File: src/rtl/cmp_arbiter_pkg.sv
// Shared types and constants for the round-robin comparator arbiter.
// Consumers use the FLAG_* indices to pick result bits out of a flag vector.
package cmp_arbiter_pkg;

  localparam int DEF_N_REQ = 4;
  localparam int DEF_WIDTH = 4;

  localparam int FLAG_GT   = 0;
  localparam int FLAG_EQ   = 1;
  localparam int FLAG_LT   = 2;
  localparam int NUM_FLAGS = 3;

  typedef enum logic [1:0] {
    ST_IDLE    = 2'd0,
    ST_COMPARE = 2'd1,
    ST_DONE    = 2'd2
  } state_e;

endpackage

File: src/rtl/cmp_arbiter_if.sv
// Requester-side bus of the comparator arbiter: level requests with packed operands in,
// one-hot grant plus tagged, done-qualified result flags out.
interface cmp_arbiter_if
  import cmp_arbiter_pkg::*;
#(
  parameter int N_REQ = DEF_N_REQ,
  parameter int WIDTH = DEF_WIDTH
);

  localparam int ID_W = $clog2(N_REQ);

  logic                   cmp_en;
  logic [N_REQ-1:0]       req;
  logic [N_REQ*WIDTH-1:0] a_in;
  logic [N_REQ*WIDTH-1:0] b_in;
  logic [N_REQ-1:0]       gnt;
  logic                   done;
  logic [ID_W-1:0]        done_id;
  logic                   greater;
  logic                   equal;
  logic                   less;

  modport master (
    output cmp_en, req, a_in, b_in,
    input  gnt, done, done_id, greater, equal, less
  );

  modport slave (
    input  cmp_en, req, a_in, b_in,
    output gnt, done, done_id, greater, equal, less
  );

endinterface

File: src/rtl/cmp_arbiter_cmp4_core.sv
// Combinational unsigned magnitude comparator; 0-cycle latency, no backpressure.
// All three outputs are forced low while en is low.
module cmp4_core
  import cmp_arbiter_pkg::*;
#(
  parameter int WIDTH = DEF_WIDTH
) (
  input  logic             en,
  input  logic [WIDTH-1:0] a,
  input  logic [WIDTH-1:0] b,
  output logic             gt,
  output logic             eq,
  output logic             lt
);

  assign gt = en && (a > b);
  assign eq = en && (a == b);
  assign lt = en && (a < b);

endmodule

File: src/rtl/cmp_arbiter.sv
// Round-robin share of one comparator core; grant 1 cycle and done 2 cycles after a sampled
// request, one op per 3 cycles; requesters wait by holding req, cmp_en low blocks new grants.
module cmp_arbiter
  import cmp_arbiter_pkg::*;
#(
  parameter int N_REQ = DEF_N_REQ,
  parameter int WIDTH = DEF_WIDTH
) (
  input  logic         clk,
  input  logic         rst,
  cmp_arbiter_if.slave bus
);

  localparam int ID_W = $clog2(N_REQ);

  localparam logic [1:0] IDLE    = ST_IDLE;
  localparam logic [1:0] COMPARE = ST_COMPARE;
  localparam logic [1:0] DONE    = ST_DONE;

  localparam logic [ID_W-1:0] LAST_ID = ID_W'(N_REQ - 1);

  logic [1:0]           state;
  logic [ID_W-1:0]      rr_ptr;
  logic [ID_W-1:0]      cur_id;
  logic [ID_W-1:0]      done_id_q;
  logic [WIDTH-1:0]     op_a;
  logic [WIDTH-1:0]     op_b;
  logic [NUM_FLAGS-1:0] flags;

  logic                 win_vld;
  logic [ID_W-1:0]      win_id;
  logic                 hi_vld;
  logic [ID_W-1:0]      hi_id;
  logic [ID_W-1:0]      lo_id;

  logic                 core_en;
  logic                 core_gt;
  logic                 core_eq;
  logic                 core_lt;
  logic [N_REQ-1:0]     gnt_vec;

  // Masked scan: lowest request at or above rr_ptr wins, else wrap to the lowest request overall.
  always_comb begin
    win_vld = 1'b0;
    hi_vld  = 1'b0;
    hi_id   = '0;
    lo_id   = '0;
    for (int i = N_REQ - 1; i >= 0; i--) begin
      if (bus.req[i]) begin
        win_vld = 1'b1;
        lo_id   = ID_W'(i);
        if (i >= int'(rr_ptr)) begin
          hi_vld = 1'b1;
          hi_id  = ID_W'(i);
        end
      end
    end
    win_id = hi_vld ? hi_id : lo_id;
  end

  always_ff @(posedge clk) begin
    if (rst) begin
      state     <= IDLE;
      rr_ptr    <= '0;
      cur_id    <= '0;
      done_id_q <= '0;
      op_a      <= '0;
      op_b      <= '0;
      flags     <= '0;
    end else begin
      case (state)
        IDLE: begin
          if (bus.cmp_en && win_vld) begin
            op_a   <= bus.a_in[int'(win_id)*WIDTH +: WIDTH];
            op_b   <= bus.b_in[int'(win_id)*WIDTH +: WIDTH];
            cur_id <= win_id;
            state  <= COMPARE;
          end
        end
        COMPARE: begin
          flags[FLAG_GT] <= core_gt;
          flags[FLAG_EQ] <= core_eq;
          flags[FLAG_LT] <= core_lt;
          done_id_q      <= cur_id;
          state          <= DONE;
        end
        DONE: begin
          rr_ptr <= (cur_id == LAST_ID) ? '0 : cur_id + 1'b1;
          state  <= IDLE;
        end
        default: state <= IDLE;
      endcase
    end
  end

  assign core_en = (state == COMPARE);

  cmp4_core #(
    .WIDTH(WIDTH)
  ) u_core (
    .en(core_en),
    .a (op_a),
    .b (op_b),
    .gt(core_gt),
    .eq(core_eq),
    .lt(core_lt)
  );

  always_comb begin
    gnt_vec = '0;
    if (state == COMPARE) gnt_vec[cur_id] = 1'b1;
  end

  assign bus.gnt     = gnt_vec;
  assign bus.done    = (state == DONE);
  assign bus.done_id = done_id_q;
  assign bus.greater = flags[FLAG_GT];
  assign bus.equal   = flags[FLAG_EQ];
  assign bus.less    = flags[FLAG_LT];

endmodule

File: src/flat_wrapper.sv
// flat-port wrapper written by rule: the top's interface ports become plain ports
module cmp_arbiter_flat import cmp_arbiter_pkg::*;
#(
  parameter int N_REQ = DEF_N_REQ,
  parameter int WIDTH = DEF_WIDTH
)
  (clk, rst, bus_cmp_en, bus_req, bus_a_in, bus_b_in, bus_gnt, bus_done, bus_done_id, bus_greater, bus_equal, bus_less);
  cmp_arbiter_if #(.N_REQ(N_REQ), .WIDTH(WIDTH)) bus_i ();
  input  logic clk;
  input  logic rst;
  input wire logic [$bits(bus_i.cmp_en)-1:0] bus_cmp_en;
  input wire logic [$bits(bus_i.req)-1:0] bus_req;
  input wire logic [$bits(bus_i.a_in)-1:0] bus_a_in;
  input wire logic [$bits(bus_i.b_in)-1:0] bus_b_in;
  output wire logic [$bits(bus_i.gnt)-1:0] bus_gnt;
  output wire logic [$bits(bus_i.done)-1:0] bus_done;
  output wire logic [$bits(bus_i.done_id)-1:0] bus_done_id;
  output wire logic [$bits(bus_i.greater)-1:0] bus_greater;
  output wire logic [$bits(bus_i.equal)-1:0] bus_equal;
  output wire logic [$bits(bus_i.less)-1:0] bus_less;
  assign bus_i.cmp_en = bus_cmp_en;
  assign bus_i.req = bus_req;
  assign bus_i.a_in = bus_a_in;
  assign bus_i.b_in = bus_b_in;
  assign bus_gnt = bus_i.gnt;
  assign bus_done = bus_i.done;
  assign bus_done_id = bus_i.done_id;
  assign bus_greater = bus_i.greater;
  assign bus_equal = bus_i.equal;
  assign bus_less = bus_i.less;
  cmp_arbiter #(.N_REQ(N_REQ), .WIDTH(WIDTH)) u_core (.clk(clk), .rst(rst), .bus(bus_i));
endmodule
File: config.mk
export PLATFORM = asap7
export DESIGN_NAME = cmp_arbiter_flat
export DESIGN_NICKNAME = d
export VERILOG_FILES = /design/src/rtl/cmp_arbiter_pkg.sv /design/src/rtl/cmp_arbiter_if.sv /design/src/rtl/cmp_arbiter_cmp4_core.sv /design/src/rtl/cmp_arbiter.sv /design/src/flat_wrapper.sv
export SDC_FILE = /design/constraint.sdc
export NUM_CORES = 1
export LEC_CHECK = 0
export ABC_CLOCK_PERIOD_IN_PS = 899
export BUFFER_PORTS_ARGS = -buffer_cell BUFx2_ASAP7_75t_R
export CAP_MARGIN = 10
export CORE_AREA = 1 1 8.2 6.3
export CORNER = WC
export DETAILED_ROUTE_END_ITERATION = 6
export DIE_AREA = 0 0 9.2 7.3
export HOLD_SLACK_MARGIN = 10.0
export PLACE_DENSITY = 0.83
export SYNTH_ARGS = -nofsm -noshare
export SYNTH_HDL_FRONTEND = slang
export SYNTH_SLANG_ARGS = --single-unit
export TNS_END_PERCENT = 100
File: constraint.sdc
# times in ps, capacitances in fF
create_clock -name clk -period 899 [get_ports clk]
set_input_delay 224.75 -clock clk [delete_from_list [all_inputs] [get_ports clk]]
set_output_delay 224.75 -clock clk [all_outputs]
set_load 1 [all_outputs]
; ---- Word level (Yosys, flattened, before mapping)
; Cells that the tools add are included.
[word_totals]
ff_bits = 19
latchBits = 0
mem_bits_rw = 0
rom_bits = 0
output_inout_bits = 10
word_cells = 56
memories = 0
[op_classes]
addsub = 1
multipliers = 0
div_mod_pow = 0
magnitude_cmp = 7
eq_ne = 5
shifts = 2
mux = 27
bitwise_logic = 0
reduce_logical = 7
[op_table]
columns = operator, count
row1 = 16-bit by 5-bit indexed part select with 4-bit output, 2
row2 = 2-bit two-way mux, 13
row3 = 1-bit two-way mux, 11
row4 = 1-bit logical AND, 5
row5 = "2-bit == test, second input constant", 2
row6 = 4-bit == test, 1
row7 = "1-bit by 2-bit greater-or-equal comparator with 1-bit output, first input constant", 2
row8 = 4-bit greater-than comparator, 1
row9 = 4-bit < comparator, 1
row10 = 4-bit two-way mux, 1
row11 = 2-bit case mux with 2 select lines, 1
row12 = "2-bit by 3-bit < comparator with 1-bit output, second input constant", 1
row13 = "2-bit by 1-bit adder with 2-bit output, second input constant", 1
row14 = 1-bit demux with 2-bit select, 1
row15 = "2-bit by 1-bit == test with 1-bit output, second input constant", 1
row16 = "2-bit by 1-bit greater-or-equal comparator with 1-bit output, second input constant", 1
row17 = "2-bit greater-or-equal comparator, first input constant", 1
row18 = 2-bit logical NOT, 1
row19 = "2-bit by 1-bit inequality test with 1-bit output, second input constant", 1
row20 = 2-bit AND reduction, 1

; ---- Longest topological paths before layout
; Gate-level depths: netlist (run 1).
[depth]
ltp_word = 9
ltp_mapped = 7
depth_no_buf = 5

; ---- Hierarchy
; From an unflattened synthesis (run 1), not the netlist that was laid out.
[hier_totals]
hier_cells = 173
area_unflattened_um2 = 19.464
[by_module_without_submodules]
columns = mod, instances, cells_per_inst, area_per_inst_um2, seq_area_each_um2
row1 = cmp_arbiter, 1, 154, 17.467, 5.540
row2 = cmp4_core, 1, 19, 1.997, 0.000

; ---- Least setup slack after synthesis (run 1)
; No wires, ideal clock.
[synth_path]
path_type = input port to flip-flop
from = input bus_req[1]
to = register u_core.op_a[0]
setup_time_ps = 29.6
arrival_time_ps = 478.9
path_slack_ps = 390.5
cell_stages = 7
n_path_buf = 2
path_cell_list = INVx2 -> OA211x2 -> BUFx6f -> OAI21x1 -> BUFx6f -> AO21x1 -> AO221x2
[synth_between]
elab_chain_len = 5
word_cells_on_any_way = 14
[synth_rtl]
columns = item, line_no
row1 = from (decl), flat_wrapper.sv:12  ; input wire logic [$bits(bus_i.req)-1:0] bus_req;
row2 = 2-bit two-way mux or 1-bit two-way mux (tied branches), cmp_arbiter.sv:49  ; if (bus.req[i]) begin
row3 = 2-bit two-way mux or 1-bit two-way mux (tied branches), cmp_arbiter.sv:52  ; if (i >= int'(rr_ptr)) begin
row4 = 2-bit two-way mux or 1-bit two-way mux (tied branches), cmp_arbiter.sv:49
row5 = 2-bit two-way mux, cmp_arbiter.sv:58  ; win_id = hi_vld ? hi_id : lo_id;
row6 = 16-bit by 5-bit indexed part select with 4-bit output, cmp_arbiter.sv:74  ; op_a <= bus.a_in[int'(win_id)*WIDTH +: WIDTH];
row7 = to (signal assigned), cmp_arbiter.sv:74
row8 = to (decl), cmp_arbiter.sv:26  ; logic [WIDTH-1:0] op_a;
; Several ways; a longest one is shown, not always the timed one.
; A chain may end at the register's enable or synchronous reset.

; ---- Worst setup path in the final report (run 1)
[layout_path]
from = register u_core.state[0]
to = output bus_gnt[3]
[layout_between]
elab_chain_len = 2
[layout_rtl]
columns = item, line_no
row1 = from (decl), cmp_arbiter.sv:22  ; logic [1:0] state;
row2 = from (signal assigned), cmp_arbiter.sv:63  ; state <= IDLE;
row3 = from (signal assigned), cmp_arbiter.sv:77  ; state <= COMPARE;
row4 = from (signal assigned), cmp_arbiter.sv:85  ; state <= DONE;
row5 = 2-bit by 1-bit == test with 1-bit output, cmp_arbiter.sv:111  ; if (state == COMPARE) gnt_vec[cur_id] = 1'b1;
row6 = 4-bit two-way mux, cmp_arbiter.sv:111
row7 = to (decl), flat_wrapper.sv:15  ; output wire logic [$bits(bus_i.gnt)-1:0] bus_gnt;
; No other way between the ends.

==> results.cfg, run 1 <==
[outcome]
outcome = finished, final reports clean

[clock_network]
root_buffer = BUFx2
cts_resized = 0
hold_buffers = 0
clk_pin_slew_ps = 49
clockBufferDepth = 2
cts.sinks = 19
numCtsBuffers = 3
worstSkewPairLatency_ps = 68
cts_setup_buffers = 0
htree_levels = 1
cts_tree = built

[sta]
tightest_slew_ps = 172
rsz0062_at_grt = no
slew_headroom = 0.462
slew_violations = 0
report.final.hold_viol_count = 0
finalSetupTns_ps = 0
fin_ws_ps = 326
setup_viol = 0
post-route-min-period_ps = 573
finalCritPeriodShare = 0.637
fmax_ghz = 1.75
clock_skew_ps = 5.59

[critical_path]
crit-reg2reg-launch = u_core.rr_ptr[0]$_SDFFE_PP0P_
critPathKind = reg -> out
worst-endpoint-arrival_ps = 348
r2r_cells = 4
critPathRequiredTime_ps = 674
end_kind = output pin
critPathLaunch = u_core.state[0]$_SDFFE_PP0P_
crit_end = bus_gnt[3]
crit_fanout = 5
reg2reg_to = u_core.op_a[1]$_SDFFE_PP0P_
ff2ff_setup_slack_ps = 474
start_kind = flip-flop

[floorplanning]
die_height_um = 7.30
coreArea_um2 = 36.6
fp.dieW_um = 9.20
io_pins = 49
rows = 19
die_area_um2 = 67.2
start_util = 0.523

[yosys]
synth_adder_area_share = 0.00686
yosysSeqAreaShare = 0.290
synth_comb_area_leader = compound AO/OA/AOI/OAI gates
synth.avg_cell_area_um2 = 0.122
synth_xor_area_frac = 0.0419
synth_warnings = 1
synth_area_um2 = 19.1
syn_nets = 196
yosys.area_share.simple = 0.146
synth_cell_types = 29
syn_inst = 157
ys_seq_elements = 19
synth_compound_gate_area_share = 0.384

[route]
drt-total-wl_um = 371
drcViolationCount = 0
via_per_inst = 6.63
dr_wl_m3_um = 161
drtIter0Drc = 41
final_antenna_net_count = 0
wl_m2_um = 150
vias = 1532
wire_per_inst_um = 1.61
wl_m4_um = 39
dr.pass1.iters = 3

[pwr]
power.switching_mw = 0.0146
pwr-share-comb = 0.340
p_clk_frac = 0.189
p_seq_frac = 0.471
power.ir.vdd_worst_mv = 0.643
powerDensity_nw_per_um2 = 2240
power.total_mw = 0.0502
p_int_mw = 0.0353
sw_frac_of_total = 0.290
leakage_nw = 268

[run]
max_cap_violations = 0

[place]
place.gp.congestion = 0.496
place_ws_ps = 324
io_buffers = 48
hpwl_um = 311

[cells_and_area]
drive_gt1_frac = 0.497
layout_common_cells = 52 x BUFx2, 26 x AO21x1, 25 x OA211x2
antennaDiodeCount = 0
layout_commonest_cell = BUFx2
syn_to_final_growth_pct = 17.3
nNetsFinal = 233

[global_route]
grt_max_degree = 18
overflow = 0
grt_usage = 0.0716
grt_first_pass_wirelength_um = 622
grt_pass1_vias = 1470

[min_path]
hold_path.class = reg -> reg
==> cells in the mapped netlist <==
cell / n / share of area
XOR2x2: 1 / 0.0084
INVx1: 20 / 0.046
AO221x1: 2 / 0.015
OR4x1: 1 / 0.0053
AOI22x1: 1 / 0.0076
AO222x2: 4 / 0.037
INVx2: 1 / 0.0030
AOI21x1: 1 / 0.0061
OR2x2: 1 / 0.0046
BUFx3: 1 / 0.0046
OR3x1: 2 / 0.0091
XNOR2x2: 4 / 0.034
DFFHQNx1: 19 / 0.29
OAI21x1: 1 / 0.0061
BUFx2: 11 / 0.042
AND3x1: 8 / 0.037
AO21x1: 26 / 0.12
NOR2x1: 6 / 0.027
NAND2x1: 7 / 0.032
OA211x2: 25 / 0.15
OAI22x1: 1 / 0.0076
AND2x2: 2 / 0.0091
AO221x2: 4 / 0.034
AND4x1: 1 / 0.0053
NAND2x2: 1 / 0.0076
BUFx6f: 3 / 0.023
NOR3x1: 1 / 0.0084
MAJx2: 1 / 0.0069
BUFx12f: 1 / 0.014
==> sequential cells by signal, indices dropped and copies added, names as in the netlist <==
| register | flops |
|---|---|
| u_core.bus.done_id | 2 |
| u_core.cur_id | 2 |
| u_core.flags | 3 |
| u_core.op_a | 4 |
| u_core.op_b | 4 |
| u_core.rr_ptr | 2 |
| u_core.state | 2 |
==> cell type report <==
type	count	area, um^2
sequential	19	5.54
tap	38	1.11
multi-input combinational	101	11.1
inverter	21	0.933
fill	210	14.1
timing repair buffer	48	3.50
clock buffer	4	0.292
==> power by group through the flow <==
stage	combinational (mW)	sequential, mW	clock [mW]
4_1_cts	0.0171	0.0237	0.00957
6_report	0.0170	0.0236	0.00950
3_3_place_gp	0.0168	0.0244	0
5_1_grt	0.0179	0.0238	0.0102
2_1_floorplan	0.0148	0.0243	0
3_5_place_dp	0.0171	0.0245	0
==> per-layer routing <==
metal	global-route usage	part of all wire
M7	0	0
M6	0	0
M5	0.0345	0.051
M4	0.0313	0.11
M3	0.132	0.43
M2	0.155	0.40
==> stage by stage <==
stage | cells | cell area, um^2 | hold WS (ps) | utilization
CTS | 231 | 22.4 | 97.7 | 0.614
global placement | 227 | 22.1 | 97.4 | 0.606
global route | 231 | 22.4 | 99.7 | 0.614
floorplan | 157 | 19.1 | 93.8 | -
finish | 231 | 22.4 | 96.7 | 0.614
detailed placement | 227 | 22.1 | 98.0 | 0.606
==> worst min path at each step <==
stage	end	startpoint	cells past startpoint
6_report	u_core.flags[0]$_SDFFE_PP0P_	u_core.flags[0]$_SDFFE_PP0P_	2
5_1_grt	u_core.flags[0]$_SDFFE_PP0P_	u_core.flags[0]$_SDFFE_PP0P_	2
4_1_cts	u_core.flags[0]$_SDFFE_PP0P_	u_core.flags[0]$_SDFFE_PP0P_	2
3_5_place_dp	u_core.flags[0]$_SDFFE_PP0P_	u_core.flags[0]$_SDFFE_PP0P_	2
3_3_place_gp	u_core.flags[0]$_SDFFE_PP0P_	u_core.flags[0]$_SDFFE_PP0P_	2
2_1_floorplan	u_core.flags[0]$_SDFFE_PP0P_	u_core.flags[0]$_SDFFE_PP0P_	2
==> critical path, cell delays in order, from the launching register on <==
cell and delay [ps]:
DFFHQNx1 109, INVx1 47, NAND2x1 33, OR3x1 49, INVx1 14, BUFx2 27
==> kinds of logic after synthesis <==
| group | after synthesis |
|---|---|
| AOI/OAI and AO/OA | 65 |
| xor gates and xnor gates | 5 |
| adders and majority gates | 1 |
| buffers and inverters | 37 |
| DFF | 19 |
| and+or+nand+nor | 30 |
No activity file was read; power rests on OpenSTA's default activity.
==> run 2: changes to the inputs <==
Settings changed: ABC_CLOCK_PERIOD_IN_PS 899 to 540, CORE_AREA 1 1 8.2 6.3 to 1 1 8.4 6.4, DIE_AREA 0 0 9.2 7.3 to 0 0 9.4 7.4, PLACE_DENSITY 0.83 to 0.8.
Clock period 899 ps to 540 ps, I/O delays scaled along.
==> results.cfg, run 2 (same netlist as run 1, synthesis figures left out) <==
[outcome]
outcome = finished, final reports clean

[critical_path]
start_kind = flip-flop
end_kind = output pin
critPathRequiredTime_ps = 405
worst-endpoint-arrival_ps = 345
critPathKind = reg -> out
crit_fanout = 5

[floorplanning]
die_area_um2 = 69.6
die_height_um = 7.40
fp.dieW_um = 9.40
start_util = 0.508
coreArea_um2 = 37.7
io_pins = 49
rows = 19

[sta]
fmax_ghz = 2.08
finalCritPeriodShare = 0.890
clock_skew_ps = 5.86
setup_viol = 0
report.final.hold_viol_count = 0
post-route-min-period_ps = 480
slew_violations = 0
hold_ws_ps = 92.5
rsz0062_at_grt = no
slew_headroom = 0.463
finalSetupTns_ps = 0
tightest_slew_ps = 172

[global_route]
grt_first_pass_wirelength_um = 651
grt_usage = 0.0731
grt_pass1_vias = 1510
grt_max_degree = 18
overflow = 0

[clock_network]
worstSkewPairLatency_ps = 66
hold_buffers = 0
clk_pin_slew_ps = 49
htree_levels = 1
root_buffer = BUFx2
numCtsBuffers = 3
cts_resized = 0
clockBufferDepth = 2
cts_tree = built
cts.sinks = 19
cts_setup_buffers = 0

[cells_and_area]
nNetsFinal = 235
final_cell_area_um2 = 22.6
largestRegisters = u_core.op_a: 4 flops, u_core.op_b: 4 flops, u_core.flags: 3 flops
layout_common_cells = 54 x BUFx2, 26 x AO21x1, 25 x OA211x2
layout_commonest_cell = BUFx2
antennaDiodeCount = 0
syn_to_final_growth_pct = 18.1
drive_gt1_frac = 0.503

[route]
drt-total-wl_um = 394
via_per_inst = 6.69
dr.pass1.iters = 2
wire_per_inst_um = 1.69
vias = 1558
final_antenna_net_count = 0
drcViolationCount = 0
drtIter0Drc = 48

[pwr]
power.total_mw = 0.0835
leakage_nw = 270
power.ir.vdd_worst_mv = 1.12
powerDensity_nw_per_um2 = 3700

[min_path]
hold_path.class = in -> reg

[run]
max_cap_violations = 0

[place]
detailed_place.area_um2 = 22.3
io_buffers = 48
place.gp.congestion = 0.489
hpwl_um = 327
-- run 2: cell types whose count changed in the layout (fill, tap and decap cells not counted) --
cell,previous run,this run
BUFx2,52,54
-- run 2: per-stage QoR --
stage	setup slack (ps)	util	instances
floorplan	121	-	157
global placement	63.9	0.592	229
detailed placement	52.7	0.592	229
CTS	61.3	0.599	233
global route	49.0	0.599	233
finish	59.7	0.599	233
-- run 2: worst paths after layout --
check | from | endpoint | slack, ps | cells past startpoint
worst max-delay path | u_core.state[0]$_SDFFE_PP0P_ | bus_gnt[3] | 60 | 5
worst max register to register | u_core.rr_ptr[1]$_SDFFE_PP0P_ | u_core.op_a[1]$_SDFFE_PP0P_ | 121 | 4
worst min register to register | u_core.flags[0]$_SDFFE_PP0P_ | u_core.flags[0]$_SDFFE_PP0P_ | 98 | 2
worst min-delay path | rst | u_core.flags[0]$_SDFFE_PP0P_ | 92 | 2
-- run 2: layout make-up --
type / instances / area (um^2)
fill: 204 / 15.1
multi-input combinational: 101 / 11.1
sequential: 19 / 5.54
timing repair buffer: 50 / 3.65
tap: 38 / 1.11
inverter: 21 / 0.933
clock buffer: 4 / 0.292
-- run 2: routing by layer --
metal	routed length (um)	up-vias	share of wire	global-route usage
M5	21	0	0.053	0.0298
M4	53	18	0.13	0.0360
M3	169	110	0.43	0.138
M1	-	641	-	-
M6	0	0	0	0
M7	0	-	0	0
M2	151	789	0.38	0.155
-- run 2: report_power, final --
part	internal [mW]	switching [mW]
Sequential	0.0367	0.00255
Clock	0.00588	0.00969
Combinational	0.0164	0.0120
Total	0.0590	0.0243
-- run 2: worst max-delay path, cell delays in order, from the launching register on --
cell      delay (ps)
DFFHQNx1         109
INVx1             48
NAND2x1           33
OR3x1             50
INVx1             14
BUFx2             27
==> run 3: changes to the inputs <==
Settings changed: ABC_CLOCK_PERIOD_IN_PS 540 to 580, CORE_AREA 1 1 8.4 6.4 to 1 1 8.2 6.3, DIE_AREA 0 0 9.4 7.4 to 0 0 9.2 7.3, PLACE_DENSITY 0.8 to 0.83.
Clock period 540 ps to 580 ps, I/O delays scaled along.
==> results.cfg, run 3 (same netlist as run 1, synthesis figures left out) <==
[outcome]
outcome = finished, final reports clean

[sta]
rsz0062_at_grt = no
clock_skew_ps = 3.68
fmax_ghz = 2.03
report.final.hold_viol_count = 0
post-route-min-period_ps = 493
setup_viol = 0
finalCritPeriodShare = 0.850
slew_headroom = 0.491
slew_violations = 0
fin_ws_ps = 86.9
tightest_slew_ps = 163
finalSetupTns_ps = 0
hold_ws_ps = 97.4

[critical_path]
cpMaxStageDelayCell = DFFHQNx1
r2r_cells = 4
cp_num_buf_inv = 3
cp_cell_sequence = INVx1, NAND2x1, OR3x1, INVx1, BUFx2
crit-reg2reg-launch = u_core.rr_ptr[1]$_SDFFE_PP0P_
crit_family = flip-flops
critPathKind = reg -> out
cpPeakStageDelay_ps = 109
start_kind = flip-flop
crit_path_frequent_cell = INVx1
path_depth = 5
ff2ff_setup_slack_ps = 165
worst-endpoint-arrival_ps = 348
critPathRequiredTime_ps = 435
end_kind = output pin
crit_fanout = 5
reg2reg_to = u_core.op_a[1]$_SDFFE_PP0P_

[place]
place.gp.congestion = 0.496
detailed_place.area_um2 = 22.2
io_buffers = 48
place_ws_ps = 86.2
hpwl_um = 315
place_inst = 228

[global_route]
grt_pass1_vias = 1498
grt_first_pass_wirelength_um = 632
grt_max_degree = 18
use_m3 = 0.135
grt_util_m4 = 0.0252
grt-busiest-layer = M2
grt_usage = 0.0720
grt_use_m2 = 0.160
overflow = 0

[floorplanning]
die_area_um2 = 67.2
rows = 19
die_height_um = 7.30
coreArea_um2 = 36.6
start_util = 0.523
fp.dieW_um = 9.20
io_pins = 49

[cells_and_area]
largestRegisters = u_core.op_a: 4 flops, u_core.op_b: 4 flops, u_core.flags: 3 flops
postLayoutCoreUtil = 0.616
nFillCells = 207
syn_to_final_growth_pct = 17.7
final_cell_area_um2 = 22.5
drive_gt1_frac = 0.500
regArea_um2 = 5.54
nNetsFinal = 234
layout_commonest_cell = BUFx2
layout_common_cells = 53 x BUFx2, 26 x AO21x1, 25 x OA211x2
multi_input_area_um2 = 11.1
fin_cells = 232
antennaDiodeCount = 0

[pwr]
pwr-share-comb = 0.341
power.total_mw = 0.0776
power.ir.vdd_worst_mv = 1.05
p_clk_frac = 0.188
p_int_mw = 0.0549
sw_frac_of_total = 0.290
powerDensity_nw_per_um2 = 3450
p_seq_frac = 0.471
leakage_nw = 269
power.switching_mw = 0.0225

[route]
drt-total-wl_um = 375
drcViolationCount = 0
dr.pass1.iters = 2
wire_per_inst_um = 1.62
via_per_inst = 6.91
final_antenna_net_count = 0
drtIter0Drc = 55
vias = 1603

[clock_network]
cts_setup_buffers = 0
cts_tree = built
htree_levels = 1
hold_buffers = 0
clk_pin_slew_ps = 51
cts_resized = 0
worstSkewPairLatency_ps = 66
cts.sinks = 19
numCtsBuffers = 3
root_buffer = BUFx2
clockBufferDepth = 2

[min_path]
hold_path.class = reg -> reg
holdPathEnd = u_core.flags[0]$_SDFFE_PP0P_
worstHoldStart = u_core.flags[0]$_SDFFE_PP0P_
hold_path_depth = 2

[run]
max_cap_violations = 0
-- run 3: cell types whose count changed in the layout (fill, tap and decap cells not counted), sizes merged --
cell,change
BUF,-1
-- run 3: layout make-up --
| class | count | share of cell area |
|---|---|---|
| inverters | 21 | 0.0415 |
| flip-flops and latches | 19 | 0.246 |
| repair buffers | 49 | 0.159 |
| multi-input cells | 101 | 0.492 |
| clock buffers | 4 | 0.0130 |
| well taps | 38 | 0.0492 |
-- run 3: worst max path at each step --
stage	endpoint	startpoint	slack (ps)
finish	bus_gnt[3]	u_core.state[0]$_SDFFE_PP0P_	87
global route	bus_gnt[3]	u_core.state[0]$_SDFFE_PP0P_	72
CTS	bus_gnt[3]	u_core.state[0]$_SDFFE_PP0P_	88
detailed placement	u_core.op_a[1]$_SDFFE_PP0P_	bus_req[1]	86
global placement	u_core.op_b[2]$_SDFFE_PP0P_	bus_req[0]	94
floorplan	u_core.op_a[0]$_SDFFE_PP0P_	bus_req[1]	151
-- run 3: power groups by stage --
| stage | combinational (mW) | clock, mW | sequential, mW |
|---|---|---|---|
| 6_report | 0.0265 | 0.0146 | 0.0366 |
| 5_1_grt | 0.0278 | 0.0156 | 0.0368 |
| 4_1_cts | 0.0265 | 0.0146 | 0.0366 |
| 3_5_place_dp | 0.0264 | 0 | 0.0380 |
| 3_3_place_gp | 0.0260 | 0 | 0.0379 |
| 2_1_floorplan | 0.0228 | 0 | 0.0376 |
-- run 3: worst min-delay path, delay by kind of cell (launching register included) --
| kind | cells | cell delay (ps) |
|---|---|---|
| compound gates | 2 | 41 |
| flops | 1 | 84 |
-- run 3: routing by layer --
metal / wire (um) / vias to the layer above
M1: - / 639
M3: 161 / 121
M2: 152 / 818
M4: 40 / 25
M6: 0 / 0
M5: 21 / 0
M7: 0 / -
